[config.mk]
export PLATFORM = ihp-sg13g2
export DESIGN_NAME = uart_cmd_arbiter_flat
export DESIGN_NICKNAME = d
export VERILOG_FILES = /design/src/rtl/uart_cmd_arbiter_pkg.sv /design/src/rtl/uart_cmd_arbiter_if.sv /design/src/rtl/uart_cmd_arbiter_rr_arbiter.sv /design/src/rtl/uart_cmd_arbiter.sv /design/src/flat_wrapper.sv
export SDC_FILE = /design/constraint.sdc
export NUM_CORES = 1
export LEC_CHECK = 0
export BUFFER_PORTS_ARGS = -buffer_cell sg13g2_buf_1
export CORE_MARGIN = 35
export CORE_UTILIZATION = 30
export CTS_CLUSTER_DIAMETER = 120
export DETAILED_ROUTE_END_ITERATION = 12
export PLACE_DENSITY = 0.5
export SYNTH_ARGS = -nofsm -noshare
export SYNTH_HDL_FRONTEND = slang
export SYNTH_HIERARCHICAL = 1
export SYNTH_SLANG_ARGS = --single-unit
[constraint.sdc]
create_clock -name clk -period 1.27 [get_ports clk]
set_input_delay 0.1905 -clock clk [delete_from_list [all_inputs] [get_ports clk]]
set_output_delay 0.1905 -clock clk [all_outputs]
set_load 0.05 [all_outputs]
[src/rtl/uart_cmd_arbiter_pkg.sv]
// uart_pkg: shared definitions for the UART command arbiter.
//   - Command packet field positions (R/W, address, data).
//   - R/W bit encodings.
//   - Arbiter FSM state type.
package uart_pkg;

    localparam int CMD_RW_BIT   = 15;
    localparam int CMD_ADDR_MSB = 14;
    localparam int CMD_ADDR_LSB = 8;
    localparam int CMD_DATA_MSB = 7;
    localparam int CMD_DATA_LSB = 0;

    localparam logic CMD_RD = 1'b0;
    localparam logic CMD_WR = 1'b1;

    typedef enum logic [1:0] {
        ST_IDLE,
        ST_ISSUE,
        ST_WAIT_RD
    } arb_state_t;

endpackage

[src/rtl/uart_cmd_arbiter_if.sv]
// uart_cmd_arbiter_if: requester and UART-side handshake bundle.
//   Requester side : req_valid, req_cmd, req_ready, rsp_valid, rsp_data, rsp_err
//   UART side      : uart_cmd, uart_valid, uart_ready, uart_read_data, uart_read_valid
//   master modport : the arbiter's view
//   slave modport  : the view of the surrounding requesters / UART interface
interface uart_cmd_arbiter_if #(
    parameter int NUM_REQ     = 4,
    parameter int DATA_WIDTH  = 8,
    parameter int CMD_PKT_LEN = 16
);

    logic [NUM_REQ-1:0]             req_valid;
    logic [NUM_REQ*CMD_PKT_LEN-1:0] req_cmd;
    logic [NUM_REQ-1:0]             req_ready;
    logic [NUM_REQ-1:0]             rsp_valid;
    logic [DATA_WIDTH-1:0]          rsp_data;
    logic                           rsp_err;
    logic [CMD_PKT_LEN-1:0]         uart_cmd;
    logic                           uart_valid;
    logic                           uart_ready;
    logic [DATA_WIDTH-1:0]          uart_read_data;
    logic                           uart_read_valid;

    modport master (
        input  req_valid, req_cmd, uart_ready, uart_read_data, uart_read_valid,
        output req_ready, rsp_valid, rsp_data, rsp_err, uart_cmd, uart_valid
    );

    modport slave (
        output req_valid, req_cmd, uart_ready, uart_read_data, uart_read_valid,
        input  req_ready, rsp_valid, rsp_data, rsp_err, uart_cmd, uart_valid
    );

endinterface

[src/rtl/uart_cmd_arbiter_rr_arbiter.sv]
// rr_arbiter: combinational round-robin pick.
//   req_valid  : per-requester request
//   last_grant : index of the most recent grant; search starts just after it
//   grant      : one-hot winner (all zero when nobody requests)
//   grant_idx  : encoded winner index
//   grant_any  : at least one requester is valid
module rr_arbiter
    import uart_pkg::*;
#(
    parameter int NUM_REQ = 4,
    parameter int IDX_W   = $clog2(NUM_REQ)
) (
    input  logic [NUM_REQ-1:0] req_valid,
    input  logic [IDX_W-1:0]   last_grant,
    output logic [NUM_REQ-1:0] grant,
    output logic [IDX_W-1:0]   grant_idx,
    output logic               grant_any
);

    logic [IDX_W-1:0] cand;

    always_comb begin
        grant     = '0;
        grant_idx = '0;
        grant_any = 1'b0;
        cand      = '0;
        // Offsets 1..NUM_REQ visit every requester once, ending on last_grant itself.
        for (int unsigned i = 1; i <= NUM_REQ; i++) begin
            cand = IDX_W'((i + 32'(last_grant)) % NUM_REQ);
            if (!grant_any && req_valid[cand]) begin
                grant_any   = 1'b1;
                grant[cand] = 1'b1;
                grant_idx   = cand;
            end
        end
    end

endmodule

[src/rtl/uart_cmd_arbiter.sv]
// uart_cmd_arbiter: shares one UART interface command port between NUM_REQ
// requesters with round-robin priority; one command in flight at a time.
//   clk, rst : clock, synchronous active-high reset
//   bus      : uart_cmd_arbiter_if.master
//              requester side: req_valid/req_cmd/req_ready, rsp_valid/rsp_data/rsp_err
//              UART side     : uart_cmd/uart_valid/uart_ready, uart_read_data/uart_read_valid
module uart_cmd_arbiter
    import uart_pkg::*;
#(
    parameter int NUM_REQ     = 4,
    parameter int DATA_WIDTH  = 8,
    parameter int CMD_PKT_LEN = 16,
    parameter int RD_TIMEOUT  = 50_000
) (
    input  logic               clk,
    input  logic               rst,
    uart_cmd_arbiter_if.master bus
);

    localparam int IDX_W = $clog2(NUM_REQ);
    localparam int CNT_W = $clog2(RD_TIMEOUT);

    arb_state_t             state;
    logic [CMD_PKT_LEN-1:0] cmd_q;
    logic [IDX_W-1:0]       grant_q;
    logic [IDX_W-1:0]       last_grant;
    logic [CNT_W-1:0]       tmo_cnt;

    logic [NUM_REQ-1:0]     pick_oh;
    logic [IDX_W-1:0]       pick_idx;
    logic                   pick_any;
    logic [CMD_PKT_LEN-1:0] pick_cmd;

    rr_arbiter #(
        .NUM_REQ (NUM_REQ),
        .IDX_W   (IDX_W)
    ) u_rr (
        .req_valid  (bus.req_valid),
        .last_grant (last_grant),
        .grant      (pick_oh),
        .grant_idx  (pick_idx),
        .grant_any  (pick_any)
    );

    always_comb begin
        pick_cmd = '0;
        for (int unsigned i = 0; i < NUM_REQ; i++) begin
            if (pick_idx == IDX_W'(i)) begin
                pick_cmd = bus.req_cmd[i*CMD_PKT_LEN +: CMD_PKT_LEN];
            end
        end
    end

    assign bus.req_ready = (state == ST_IDLE && !rst) ? pick_oh : '0;
    // The latched command is what the UART sees, so uart_cmd is registered by construction.
    assign bus.uart_cmd  = cmd_q;

    always_ff @(posedge clk) begin
        if (rst) begin
            state          <= ST_IDLE;
            cmd_q          <= '0;
            grant_q        <= '0;
            last_grant     <= IDX_W'(NUM_REQ - 1);
            tmo_cnt        <= '0;
            bus.uart_valid <= 1'b0;
            bus.rsp_valid  <= '0;
            bus.rsp_data   <= '0;
            bus.rsp_err    <= 1'b0;
        end else begin
            bus.rsp_valid <= '0;
            case (state)
                ST_IDLE: begin
                    if (pick_any) begin
                        cmd_q          <= pick_cmd;
                        grant_q        <= pick_idx;
                        last_grant     <= pick_idx;
                        bus.uart_valid <= 1'b1;
                        state          <= ST_ISSUE;
                    end
                end
                ST_ISSUE: begin
                    if (bus.uart_ready) begin
                        bus.uart_valid <= 1'b0;
                        if (cmd_q[CMD_RW_BIT] == CMD_WR) begin
                            state <= ST_IDLE;
                        end else begin
                            tmo_cnt <= '0;
                            state   <= ST_WAIT_RD;
                        end
                    end
                end
                ST_WAIT_RD: begin
                    // Data is checked first so it wins over a same-cycle expiry.
                    if (bus.uart_read_valid) begin
                        bus.rsp_valid[grant_q] <= 1'b1;
                        bus.rsp_data           <= bus.uart_read_data;
                        bus.rsp_err            <= 1'b0;
                        state                  <= ST_IDLE;
                    end else if (tmo_cnt == CNT_W'(RD_TIMEOUT - 1)) begin
                        bus.rsp_valid[grant_q] <= 1'b1;
                        bus.rsp_data           <= '0;
                        bus.rsp_err            <= 1'b1;
                        state                  <= ST_IDLE;
                    end else if (tmo_cnt != '1) begin
                        tmo_cnt <= tmo_cnt + CNT_W'(1);
                    end
                end
                default: state <= ST_IDLE;
            endcase
        end
    end

endmodule
[src/flat_wrapper.sv]
// flat-port wrapper written by rule: the top's interface ports become plain ports
module uart_cmd_arbiter_flat import uart_pkg::*;
#(
    parameter int NUM_REQ     = 4,
    parameter int DATA_WIDTH  = 8,
    parameter int CMD_PKT_LEN = 16,
    parameter int RD_TIMEOUT  = 50_000
)
  (clk, rst, bus_req_valid, bus_req_cmd, bus_uart_ready, bus_uart_read_data, bus_uart_read_valid, bus_req_ready, bus_rsp_valid, bus_rsp_data, bus_rsp_err, bus_uart_cmd, bus_uart_valid);
  uart_cmd_arbiter_if #(.NUM_REQ(NUM_REQ), .DATA_WIDTH(DATA_WIDTH), .CMD_PKT_LEN(CMD_PKT_LEN)) bus_i ();
  input  logic clk;
  input  logic rst;
  input wire logic [$bits(bus_i.req_valid)-1:0] bus_req_valid;
  input wire logic [$bits(bus_i.req_cmd)-1:0] bus_req_cmd;
  input wire logic [$bits(bus_i.uart_ready)-1:0] bus_uart_ready;
  input wire logic [$bits(bus_i.uart_read_data)-1:0] bus_uart_read_data;
  input wire logic [$bits(bus_i.uart_read_valid)-1:0] bus_uart_read_valid;
  output wire logic [$bits(bus_i.req_ready)-1:0] bus_req_ready;
  output wire logic [$bits(bus_i.rsp_valid)-1:0] bus_rsp_valid;
  output wire logic [$bits(bus_i.rsp_data)-1:0] bus_rsp_data;
  output wire logic [$bits(bus_i.rsp_err)-1:0] bus_rsp_err;
  output wire logic [$bits(bus_i.uart_cmd)-1:0] bus_uart_cmd;
  output wire logic [$bits(bus_i.uart_valid)-1:0] bus_uart_valid;
  assign bus_i.req_valid = bus_req_valid;
  assign bus_i.req_cmd = bus_req_cmd;
  assign bus_i.uart_ready = bus_uart_ready;
  assign bus_i.uart_read_data = bus_uart_read_data;
  assign bus_i.uart_read_valid = bus_uart_read_valid;
  assign bus_req_ready = bus_i.req_ready;
  assign bus_rsp_valid = bus_i.rsp_valid;
  assign bus_rsp_data = bus_i.rsp_data;
  assign bus_rsp_err = bus_i.rsp_err;
  assign bus_uart_cmd = bus_i.uart_cmd;
  assign bus_uart_valid = bus_i.uart_valid;
  uart_cmd_arbiter #(.NUM_REQ(NUM_REQ), .DATA_WIDTH(DATA_WIDTH), .CMD_PKT_LEN(CMD_PKT_LEN), .RD_TIMEOUT(RD_TIMEOUT)) u_core (.clk(clk), .rst(rst), .bus(bus_i));
endmodule
==> impl_metrics.tcl, run 1 <==
set metrics [dict create \
    leakage_nw 729 \
    die_x_um 210 \
    status "completed" \
    seq_area_sq_mm 0.00256 \
    drv_slew 0 \
    clk_pin_slew_ns 0.03 \
    ys_ff_latch 52 \
    drtIter0Drc 147 \
    cts_max_path_buffers 2 \
    cp_max_fo 7 \
    antenna_cells 0 \
    die_y_um 210 \
    fanout_violations 0 \
    crit_type "flip-flop to flip-flop" \
    drt-pass1-iter-count 6 \
    design.core.area_sq_mm 0.0189 \
    synth-xor-area-share 0 \
    synth_top_cell_area_share 0.435 \
    ys_seq_area_frac 0.435 \
    area_growth_pct 31.8 \
    critical-path-max-stage-delay_ns 0.23 \
    timing.fmax_ghz 0.832 \
    post-synth-top-area-cell "dfrbpq_1" \
    drive_gt1_frac 0.0898 \
    initial_utilization 0.309 \
    htreeDepth 3 \
    hold_viol_final 0 \
    ys_dominant_reg_cell "dfrbpq_1" \
    grt_pass1_wl_um 23600 \
    cp_top_family "simple AND/OR/NAND/NOR gates" \
    dp_hpwl_um 13300 \
    fin_ws_ns 0.0686 \
    synthSimpleGateAreaFrac 0.242 \
    clk_latency_ns 0.17 \
    tns_ns 0 \
    tightestPinTransition_ns 0.280 \
    synthDistinctLibCells 32 \
    stdcell_area_sq_mm 0.00772 \
    syn_inst 364 \
    ctsHoldBuffers 0 \
    fin_crit_sh 0.946 \
    stdcell_count 579 \
    peakVddDrop_mv 3.58 \
    powerDensity_mw_per_mm2 542 \
    numCtsBuffers 9 \
    first_global_vias 3508 \
    rsz0062_at_grt "no" \
    cp.buffers_inverters 1 \
    multi_input_area_sq_mm 0.00295 \
    cp_slowest_cell "and4_2" \
    detailed_place.area_sq_mm 0.00743 \
    gp_congestion 0.616 \
    antenna_found_initial 0 \
    hold_path_class "primary input to flip-flop" \
    wl_metal3_um 8710 \
    syn_area_per_cell_sq_um 16.1 \
    num-nets-final 657 \
    num_vias 3166 \
    wirelength_um 15500 \
    cp.required_ns 1.30 \
    globalRouteOverflowTotal 0 \
    fillers 1230 \
    maxCapViolations 0 \
    finalSetupViolations 0 \
    synth-compound-area-share 0.150 \
    nWellTaps 0 \
    io_pins 114 \
    synth_comb_area_leader "simple AND/OR/NAND/NOR gates" \
    cts_tree "done" \
    dp_slack_ns -0.0527 \
    syn_area_sq_mm 0.00586 \
    vias_per_cell 5.47 \
    end_kind "flip-flop" \
    path_cells "and4_2, and4_2, a21o_2, buf_4, o21ai_1, o21ai_1" \
    period_needed_ns 1.20 \
    wl_per_cell_um 26.8 \
    slew_headroom 0.888 \
    clock_sinks 52 \
    rows 36 \
    yosys-top-cells-area "dfrbpq_1, mux4_1, nand2_1" \
    ant_nets 0 \
    drc 0 \
    dieArea_sq_mm 0.0440 \
    synth_mux_area_frac 0.108 \
    grt.total_usage 0.0466 \
    port_buffers 113 \
    wirelength_metal2_um 6680 \
    grt_start_max_net_pins 9 \
    cts_root_buf "buf_8" \
    wl_metal4_um 106 \
    critPathArrivalTime_ns 1.23 \
    ys_warn_count 5 \
    dp_cells 565 \
    fin_skew_ns 0.00314 \
    critPathLaunchType "flip-flop" \
]
## tightest hold or removal path, stage by stage
cell,delay (ns)
buf_1,0.05
nand2_1,0.03
o21ai_1,0.04
## power breakdown
part           internal, mW  total (mW)  switching (mW)
combinational         0.403       0.866           0.463
clock                 0.532       0.942           0.410
sequential             2.34        2.37          0.0373
## layout make-up
cell class	instances	area share
Multi-Input combinational cell	267	0.383
Sequential cell	52	0.331
Timing Repair Buffer	173	0.191
Tie cell	52	0.0489
Clock buffer	9	0.0275
Inverter	22	0.0155
Clock inverter	4	0.00282
## timing repair
item | 4_1_cts | 5_1_grt
gates resized for setup | 1 | 14
pin swaps | 0 | 4
setup endpoints to repair | 7 | 40
hold endpoints to repair | 0 | 0
setup buffers | 0 | 1
## cells in the final DEF (no fill, tap or decap), types with 5 or more instances in the layout
cell      Yosys  routed
a21oi_1      34      33
a22oi_1       5       5
and2_1       15      14
and3_1        7       7
buf_1         9     148
buf_2         7      11
buf_8         4      20
dfrbpq_1     52      47
dfrbpq_2      0       5
inv_1        22      26
mux4_1       16      16
nand2_1      58      58
nand2b_1      9       9
nand3_1       6       6
nand4_1       8       8
nor2_1       17      17
nor2b_1      14      13
o21ai_1      42      42
or2_1         5       5
tiehi         1      52
## synth_stat cells (2+ instances only)
cell type  number
nand2b_1        9
nor3_1          5
nor4_1          2
buf_1           9
a21o_1          5
a221oi_1        4
nand3b_1        2
and4_1          3
and3_1          7
and2_1         15
mux4_1         16
a21oi_1        34
buf_2           7
buf_4           2
o21ai_1        42
dfrbpq_1       52
nor2_1         17
inv_1          22
or4_1           4
buf_8           4
a22oi_1         5
nor2b_1        14
nand2_1        58
and4_2          2
or2_1           5
nand4_1         8
nand3_1         6
## worst paths after layout
kind,from,end,slack [ns],depth (start not counted)
max reg2reg,u_core/tmo_cnt[2]$_SDFFE_PP0P_,u_core/tmo_cnt[6]$_SDFFE_PP0P_,0.07,6
min reg2reg,u_core/grant_q[1]$_SDFFE_PP0P_,u_core/bus.rsp_valid[1]$_SDFF_PP0_,0.30,1
max,u_core/tmo_cnt[2]$_SDFFE_PP0P_,u_core/tmo_cnt[6]$_SDFFE_PP0P_,0.07,6
min,bus_uart_read_data[2],u_core/bus.rsp_data[2]$_SDFFE_PP0P_,0.17,3
## layer usage
| metal | global-route usage | vias to the layer above | share of wire |
|---|---|---|---|
| Metal1 | - | 1713 | - |
| Metal2 | 0.0915 | 1422 | 0.43 |
| Metal3 | 0.0939 | 29 | 0.56 |
| Metal4 | 0 | 2 | 0.0068 |
| Metal5 | 0 | - | 0.00013 |
## cells by family (layout without fill, tap and decap cells)
family,after synthesis,after routing
AND/OR/NAND/NOR,159,159
buffers and inverters,44,208
AO/OA/AOI/OAI,91,91
flip-flops,52,52
multiplexers,17,17
other,1,52
## registers in the layout (all words and copies together), names as in the netlist
register and cells:
u_core/bus.uart_cmd 16, u_core/grant_q 2, u_core/bus.rsp_valid 4, u_core/last_grant 2, u_core/bus.rsp_err 1, u_core/tmo_cnt 16
u_core/bus.rsp_data 8, u_core/bus.uart_valid 1, u_core/state 2
## stage by stage
| stage | hold WS (ns) | util | power [mW] |
|---|---|---|---|
| after floorplan | 0.266 | - | 2.97 |
| after global placement | 0.285 | 0.392 | 3.25 |
| after detailed placement | 0.289 | 0.392 | 3.26 |
| after CTS | 0.161 | 0.405 | 4.23 |
| after global routing | 0.164 | 0.407 | 4.36 |
| final | 0.174 | 0.407 | 4.18 |
Note: power is estimated with default switching activity, not from simulation.
==> run 2, diff against run 1 <==
- PLACE_DENSITY: 0.5 -> not set
==> run 2 against run 1 <==
- design area grew 0.14%
- flip-flop and latch count did not move
- clock-buffer cell count stayed put
- global-route usage about the same
- clock power is 0.5% lower
- register-to-register slack worse by 0.02 ns
- clock skew hardly changed
- critical path type unchanged
==> impl_metrics.tcl, run 2 (synthesis results as in run 1) <==
set metrics [dict create \
    hold_path_class "primary input to flip-flop" \
    leakage_nw 735 \
    drc 0 \
    min_delay_path_depth 3 \
    r2r_start "u_core/last_grant[1]$_SDFFE_PP1P_" \
    slew_headroom 0.890 \
    critPathLaunchType "flip-flop" \
    clk_pin_slew_ns 0.03 \
    mostFrequentLayoutCells "buf_1, nand2_1, tiehi" \
    crit_type "flip-flop to flip-flop" \
    multi_input_area_sq_mm 0.00296 \
    port_buffers 113 \
    crit_start "u_core/last_grant[1]$_SDFFE_PP1P_" \
    timing.fmax_ghz 0.818 \
    initial_utilization 0.309 \
    p_sw_frac 0.219 \
    maxCapViolations 0 \
    grt_start_max_net_pins 9 \
    status "completed" \
    dp_hpwl_um 13400 \
    wirelength_metal2_um 6900 \
    antenna_found_initial 0 \
    num_vias 3152 \
    ff2ff_path_depth 8 \
    wl_metal3_um 8350 \
    ant_nets 0 \
    rows 36 \
    tightestPinTransition_ns 0.276 \
    die_y_um 210 \
    cts_root_buf "buf_8" \
    globalRouteOverflowTotal 0 \
    first_global_vias 3432 \
    drive_gt1_frac 0.0830 \
    peakVddDrop_mv 4.60 \
    numCtsBuffers 9 \
    seq_area_sq_mm 0.00256 \
    p_seq_frac 0.566 \
    clock_sinks 52 \
    die_x_um 210 \
    drt-pass1-iter-count 4 \
    p_int_mw 3.28 \
    design.core.area_sq_mm 0.0189 \
    hold_ws_ns 0.175 \
    fillers 1195 \
    cp_max_fo 7 \
    powerDensity_mw_per_mm2 543 \
    fin_skew_ns 0.00291 \
    htreeDepth 3 \
    end_kind "flip-flop" \
    power.switching_uw 919 \
    cp.required_ns 1.32 \
    grt_pass1_wl_um 23600 \
    hold_start "bus_uart_read_data[7]" \
    critPathArrivalTime_ns 1.27 \
    wl_per_cell_um 26.9 \
    cts_max_path_buffers 2 \
    io_pins 114 \
    clk_latency_ns 0.17 \
    num-nets-final 656 \
    cts_tree "done" \
    area_growth_pct 32.0 \
    antenna_cells 0 \
    rsz0062_at_grt "yes" \
    wirelength_um 15600 \
    power.total_mw 4.20 \
    drv_slew 0 \
    tns_ns 0 \
    nWellTaps 0 \
    fin_crit_sh 0.963 \
    period_needed_ns 1.22 \
    hold_viol_final 0 \
    reg2reg_setup_slack_ns 0.05 \
    drtIter0Drc 162 \
    pwr-share-clk 0.223 \
    finalSetupViolations 0 \
    wl_metal4_um 308 \
    gp_congestion 0.649 \
    final_common_cell "buf_1" \
    vias_per_cell 5.45 \
    grt.total_usage 0.0470 \
    comb_power_share 0.211 \
    fanout_violations 0 \
    dieArea_sq_mm 0.0440 \
]
[run 2: per-stage QoR]
stage | cells | utilization | instance area (sq um) | setup slack, ns
after CTS | 574 | 0.403 | 7640 | 0.00576
after global placement | 561 | 0.390 | 7380 | 0.00647
final | 578 | 0.408 | 7730 | 0.0476
after global routing | 578 | 0.408 | 7730 | -0.0399
after detailed placement | 561 | 0.390 | 7380 | -0.0506
after floorplan | 415 | - | 6240 | 0.00712
[run 2: worst paths after layout]
| path | end |
|---|---|
| setup / recovery | u_core/bus.uart_cmd[5]$_SDFFE_PP0P_ |
| hold / removal | u_core/bus.rsp_data[7]$_SDFFE_PP0P_ |
| setup reg to reg | u_core/bus.uart_cmd[5]$_SDFFE_PP0P_ |
| hold reg to reg | u_core/bus.uart_cmd[14]$_SDFFE_PP0P_ |
[run 2: critical path: stages, from the launching register on]
cell      delay, ns
dfrbpq_2       0.20
mux2_2         0.18
a22oi_1        0.08
o21ai_1        0.07
buf_2          0.12
buf_8          0.10
mux4_1         0.20
nand2_1        0.08
a21oi_2        0.07
[run 2: layout make-up]
type	instances	share of cell area
inverters	22	0.0155
tie cells	52	0.0488
clock buffers	9	0.0275
multi-input cells	267	0.383
flip-flops and latches	52	0.331
repair buffers	172	0.192
clock inverters	4	0.00282
[run 2: timing repair]
item,4_1_cts,5_1_grt
setup endpoints to repair,7,38
resized for setup,4,16
hold buffers,0,0
pin swaps,0,4
setup buffers,0,4
[run 2: routing by layer]
metal	up-vias	global-route usage	part of all wire
Metal1	1715	-	-
Metal4	0	0.000681	0.020
Metal5	-	0	0
Metal2	1390	0.0982	0.44
Metal3	47	0.0896	0.54
[run 2: power by group through the flow]
stage	Clock (mW)	Sequential [mW]	Combinational, mW
global route	1.02	2.38	0.954
global placement	0	2.39	0.838
detailed placement	0	2.39	0.853
CTS	0.972	2.37	0.865
floorplan	0	2.51	0.469
finish	0.937	2.37	0.886
==> run 3, diff against run 2 <==
- CORE_UTILIZATION: 30 -> 48
- PLACE_DENSITY: not set -> 0.79
==> run 3 against run 2 <==
- global-route usage up 1.2 points
- core utilization grew 26 points
- sequential share of layout area shrank 0.57 points
- register-to-register slack worse by 0.04 ns
- maximum frequency is 3.1% lower
- via count rose by 3.6%
- clock skew is 0.0025 ns higher
- design area grew 1.6%
==> impl_metrics.tcl, run 3 (synthesis results as in run 1) <==
set metrics [dict create \
    status "completed" \
    grt.total_usage 0.0591 \
    period_needed_ns 1.26 \
    hold_viol_final 0 \
    rr_endpoint "u_core/bus.uart_cmd[6]$_SDFFE_PP0P_" \
    design.core.area_sq_mm 0.0117 \
    drv_slew 0 \
    ctsHoldBuffers 0 \
    crit_type "flip-flop to flip-flop" \
    vias_per_cell 5.56 \
    fin_crit_sh 0.994 \
    first_global_vias 3248 \
    cp.required_ns 1.38 \
    drive_gt1_frac 0.116 \
    clk_pin_slew_ns 0.05 \
    num-nets-final 665 \
    wl_per_cell_um 26.0 \
    rows 28 \
    wl_metal4_um 363 \
    clk_latency_ns 0.23 \
    tns_ns 0 \
    critPathArrivalTime_ns 1.37 \
    wirelength_metal2_um 7320 \
    grt_pass1_wl_um 22100 \
    area_growth_pct 34.1 \
    end_kind "flip-flop" \
    globalRouteOverflowTotal 0 \
    slew_headroom 0.896 \
    final_common_cell "buf_1" \
    htreeDepth 3 \
    reg2reg_setup_slack_ns 0.008 \
    maxCapViolations 0 \
    antenna_found_initial 0 \
    cp_max_fo 8 \
    peakVddDrop_mv 12.7 \
    mostFrequentLayoutCells "buf_1, nand2_1, tiehi" \
    io_pins 114 \
    finalSetupViolations 0 \
    initial_utilization 0.501 \
    drt-pass1-iter-count 4 \
    leakage_nw 284 \
    numCtsBuffers 9 \
    fillers 575 \
    powerDensity_mw_per_mm2 504 \
    hold_path_class "primary input to flip-flop" \
    wirelength_um 15300 \
    dieArea_sq_mm 0.0326 \
    holdPathEnd "u_core/bus.rsp_data[0]$_SDFFE_PP0P_" \
    antenna_cells 0 \
    ant_nets 0 \
    timing.fmax_ghz 0.792 \
    hold_start "bus_uart_read_data[0]" \
    dp_hpwl_um 12700 \
    r2r_start "u_core/last_grant[1]$_SDFFE_PP1P_" \
    critPathLaunchType "flip-flop" \
    cts_max_path_buffers 2 \
    gp_congestion 0.638 \
    nWellTaps 0 \
    fin_skew_ns 0.00541 \
    die_y_um 180 \
    ff2ff_path_depth 8 \
    min_delay_path_depth 3 \
    drc 0 \
    die_x_um 180 \
    cts_tree "done" \
    clock_sinks 52 \
    grt_start_max_net_pins 9 \
    utilization 0.672 \
    drtIter0Drc 180 \
    rsz0062_at_grt "yes" \
    wl_metal3_um 7570 \
    fanout_violations 0 \
    port_buffers 113 \
    cts_root_buf "buf_4" \
    tightestPinTransition_ns 0.261 \
    num_vias 3266 \
]
run 3: per-layer routing:
| layer | vias up | GRT usage | share of wire |
|---|---|---|---|
| Metal1 | 1727 | - | - |
| Metal2 | 1435 | 0.133 | 0.48 |
| Metal3 | 104 | 0.106 | 0.50 |
| Metal4 | 0 | 0 | 0.024 |
| Metal5 | - | 0 | 0 |
run 3: repair_timing:
action / 4_1_cts / 5_1_grt
resized for setup: 7 / 29
setup endpoints to repair: 6 / 31
pin swaps: 0 / 15
setup buffers: 0 / 16
run 3: worst max path at each step:
stage	start	endpoint	slack, ns
CTS	u_core/last_grant[1]$_SDFFE_PP1P_	bus_req_ready[1]	0.0007
global placement	bus_req_valid[1]	u_core/bus.uart_cmd[8]$_SDFFE_PP0P_	-0.001
floorplan	bus_req_valid[1]	u_core/bus.uart_cmd[10]$_SDFFE_PP0P_	0.007
finish	u_core/last_grant[1]$_SDFFE_PP1P_	u_core/bus.uart_cmd[6]$_SDFFE_PP0P_	0.008
global route	u_core/last_grant[0]$_SDFFE_PP1P_	bus_req_ready[0]	-0.07
detailed placement	bus_req_valid[0]	u_core/bus.uart_cmd[5]$_SDFFE_PP0P_	-0.04
run 3: final cells by class:
type	instances	area [sq um]	area share
Multi-Input combinational cell	267	3010	0.384
Sequential cell	52	2550	0.325
Timing Repair Buffer	181	1640	0.208
Tie cell	52	377	0.0481
Clock buffer	9	131	0.0166
Inverter	22	120	0.0153
Clock inverter	4	21.8	0.00277
run 3: critical path, cell delays in order, from the launching register on:
cell and delay, ns:
dfrbpq_2 0.22, mux2_2 0.18, a22oi_1 0.08, o21ai_1 0.10, buf_8 0.12, buf_16 0.08
mux4_1 0.20, nand2_1 0.08, a21oi_2 0.07
run 3: metrics by stage:
stage | setup slack [ns] | cells | instance area [sq um] | total power, mW | hold WS [ns]
2_1_floorplan | 0.00712 | 415 | 6240 | 2.97 | 0.266
3_3_place_gp | -0.00144 | 558 | 7380 | 3.23 | 0.282
3_5_place_dp | -0.0406 | 558 | 7380 | 3.25 | 0.288
4_1_cts | 0.000705 | 571 | 7570 | 3.88 | 0.0946
5_1_grt | -0.0653 | 587 | 7850 | 4.10 | 0.104
6_report | 0.00783 | 587 | 7850 | 3.95 | 0.111
run 3: where the power goes:
part,switching (mW),internal [mW]
clock,0.338,0.271
combinational,0.506,0.474
sequential,0.0364,2.33
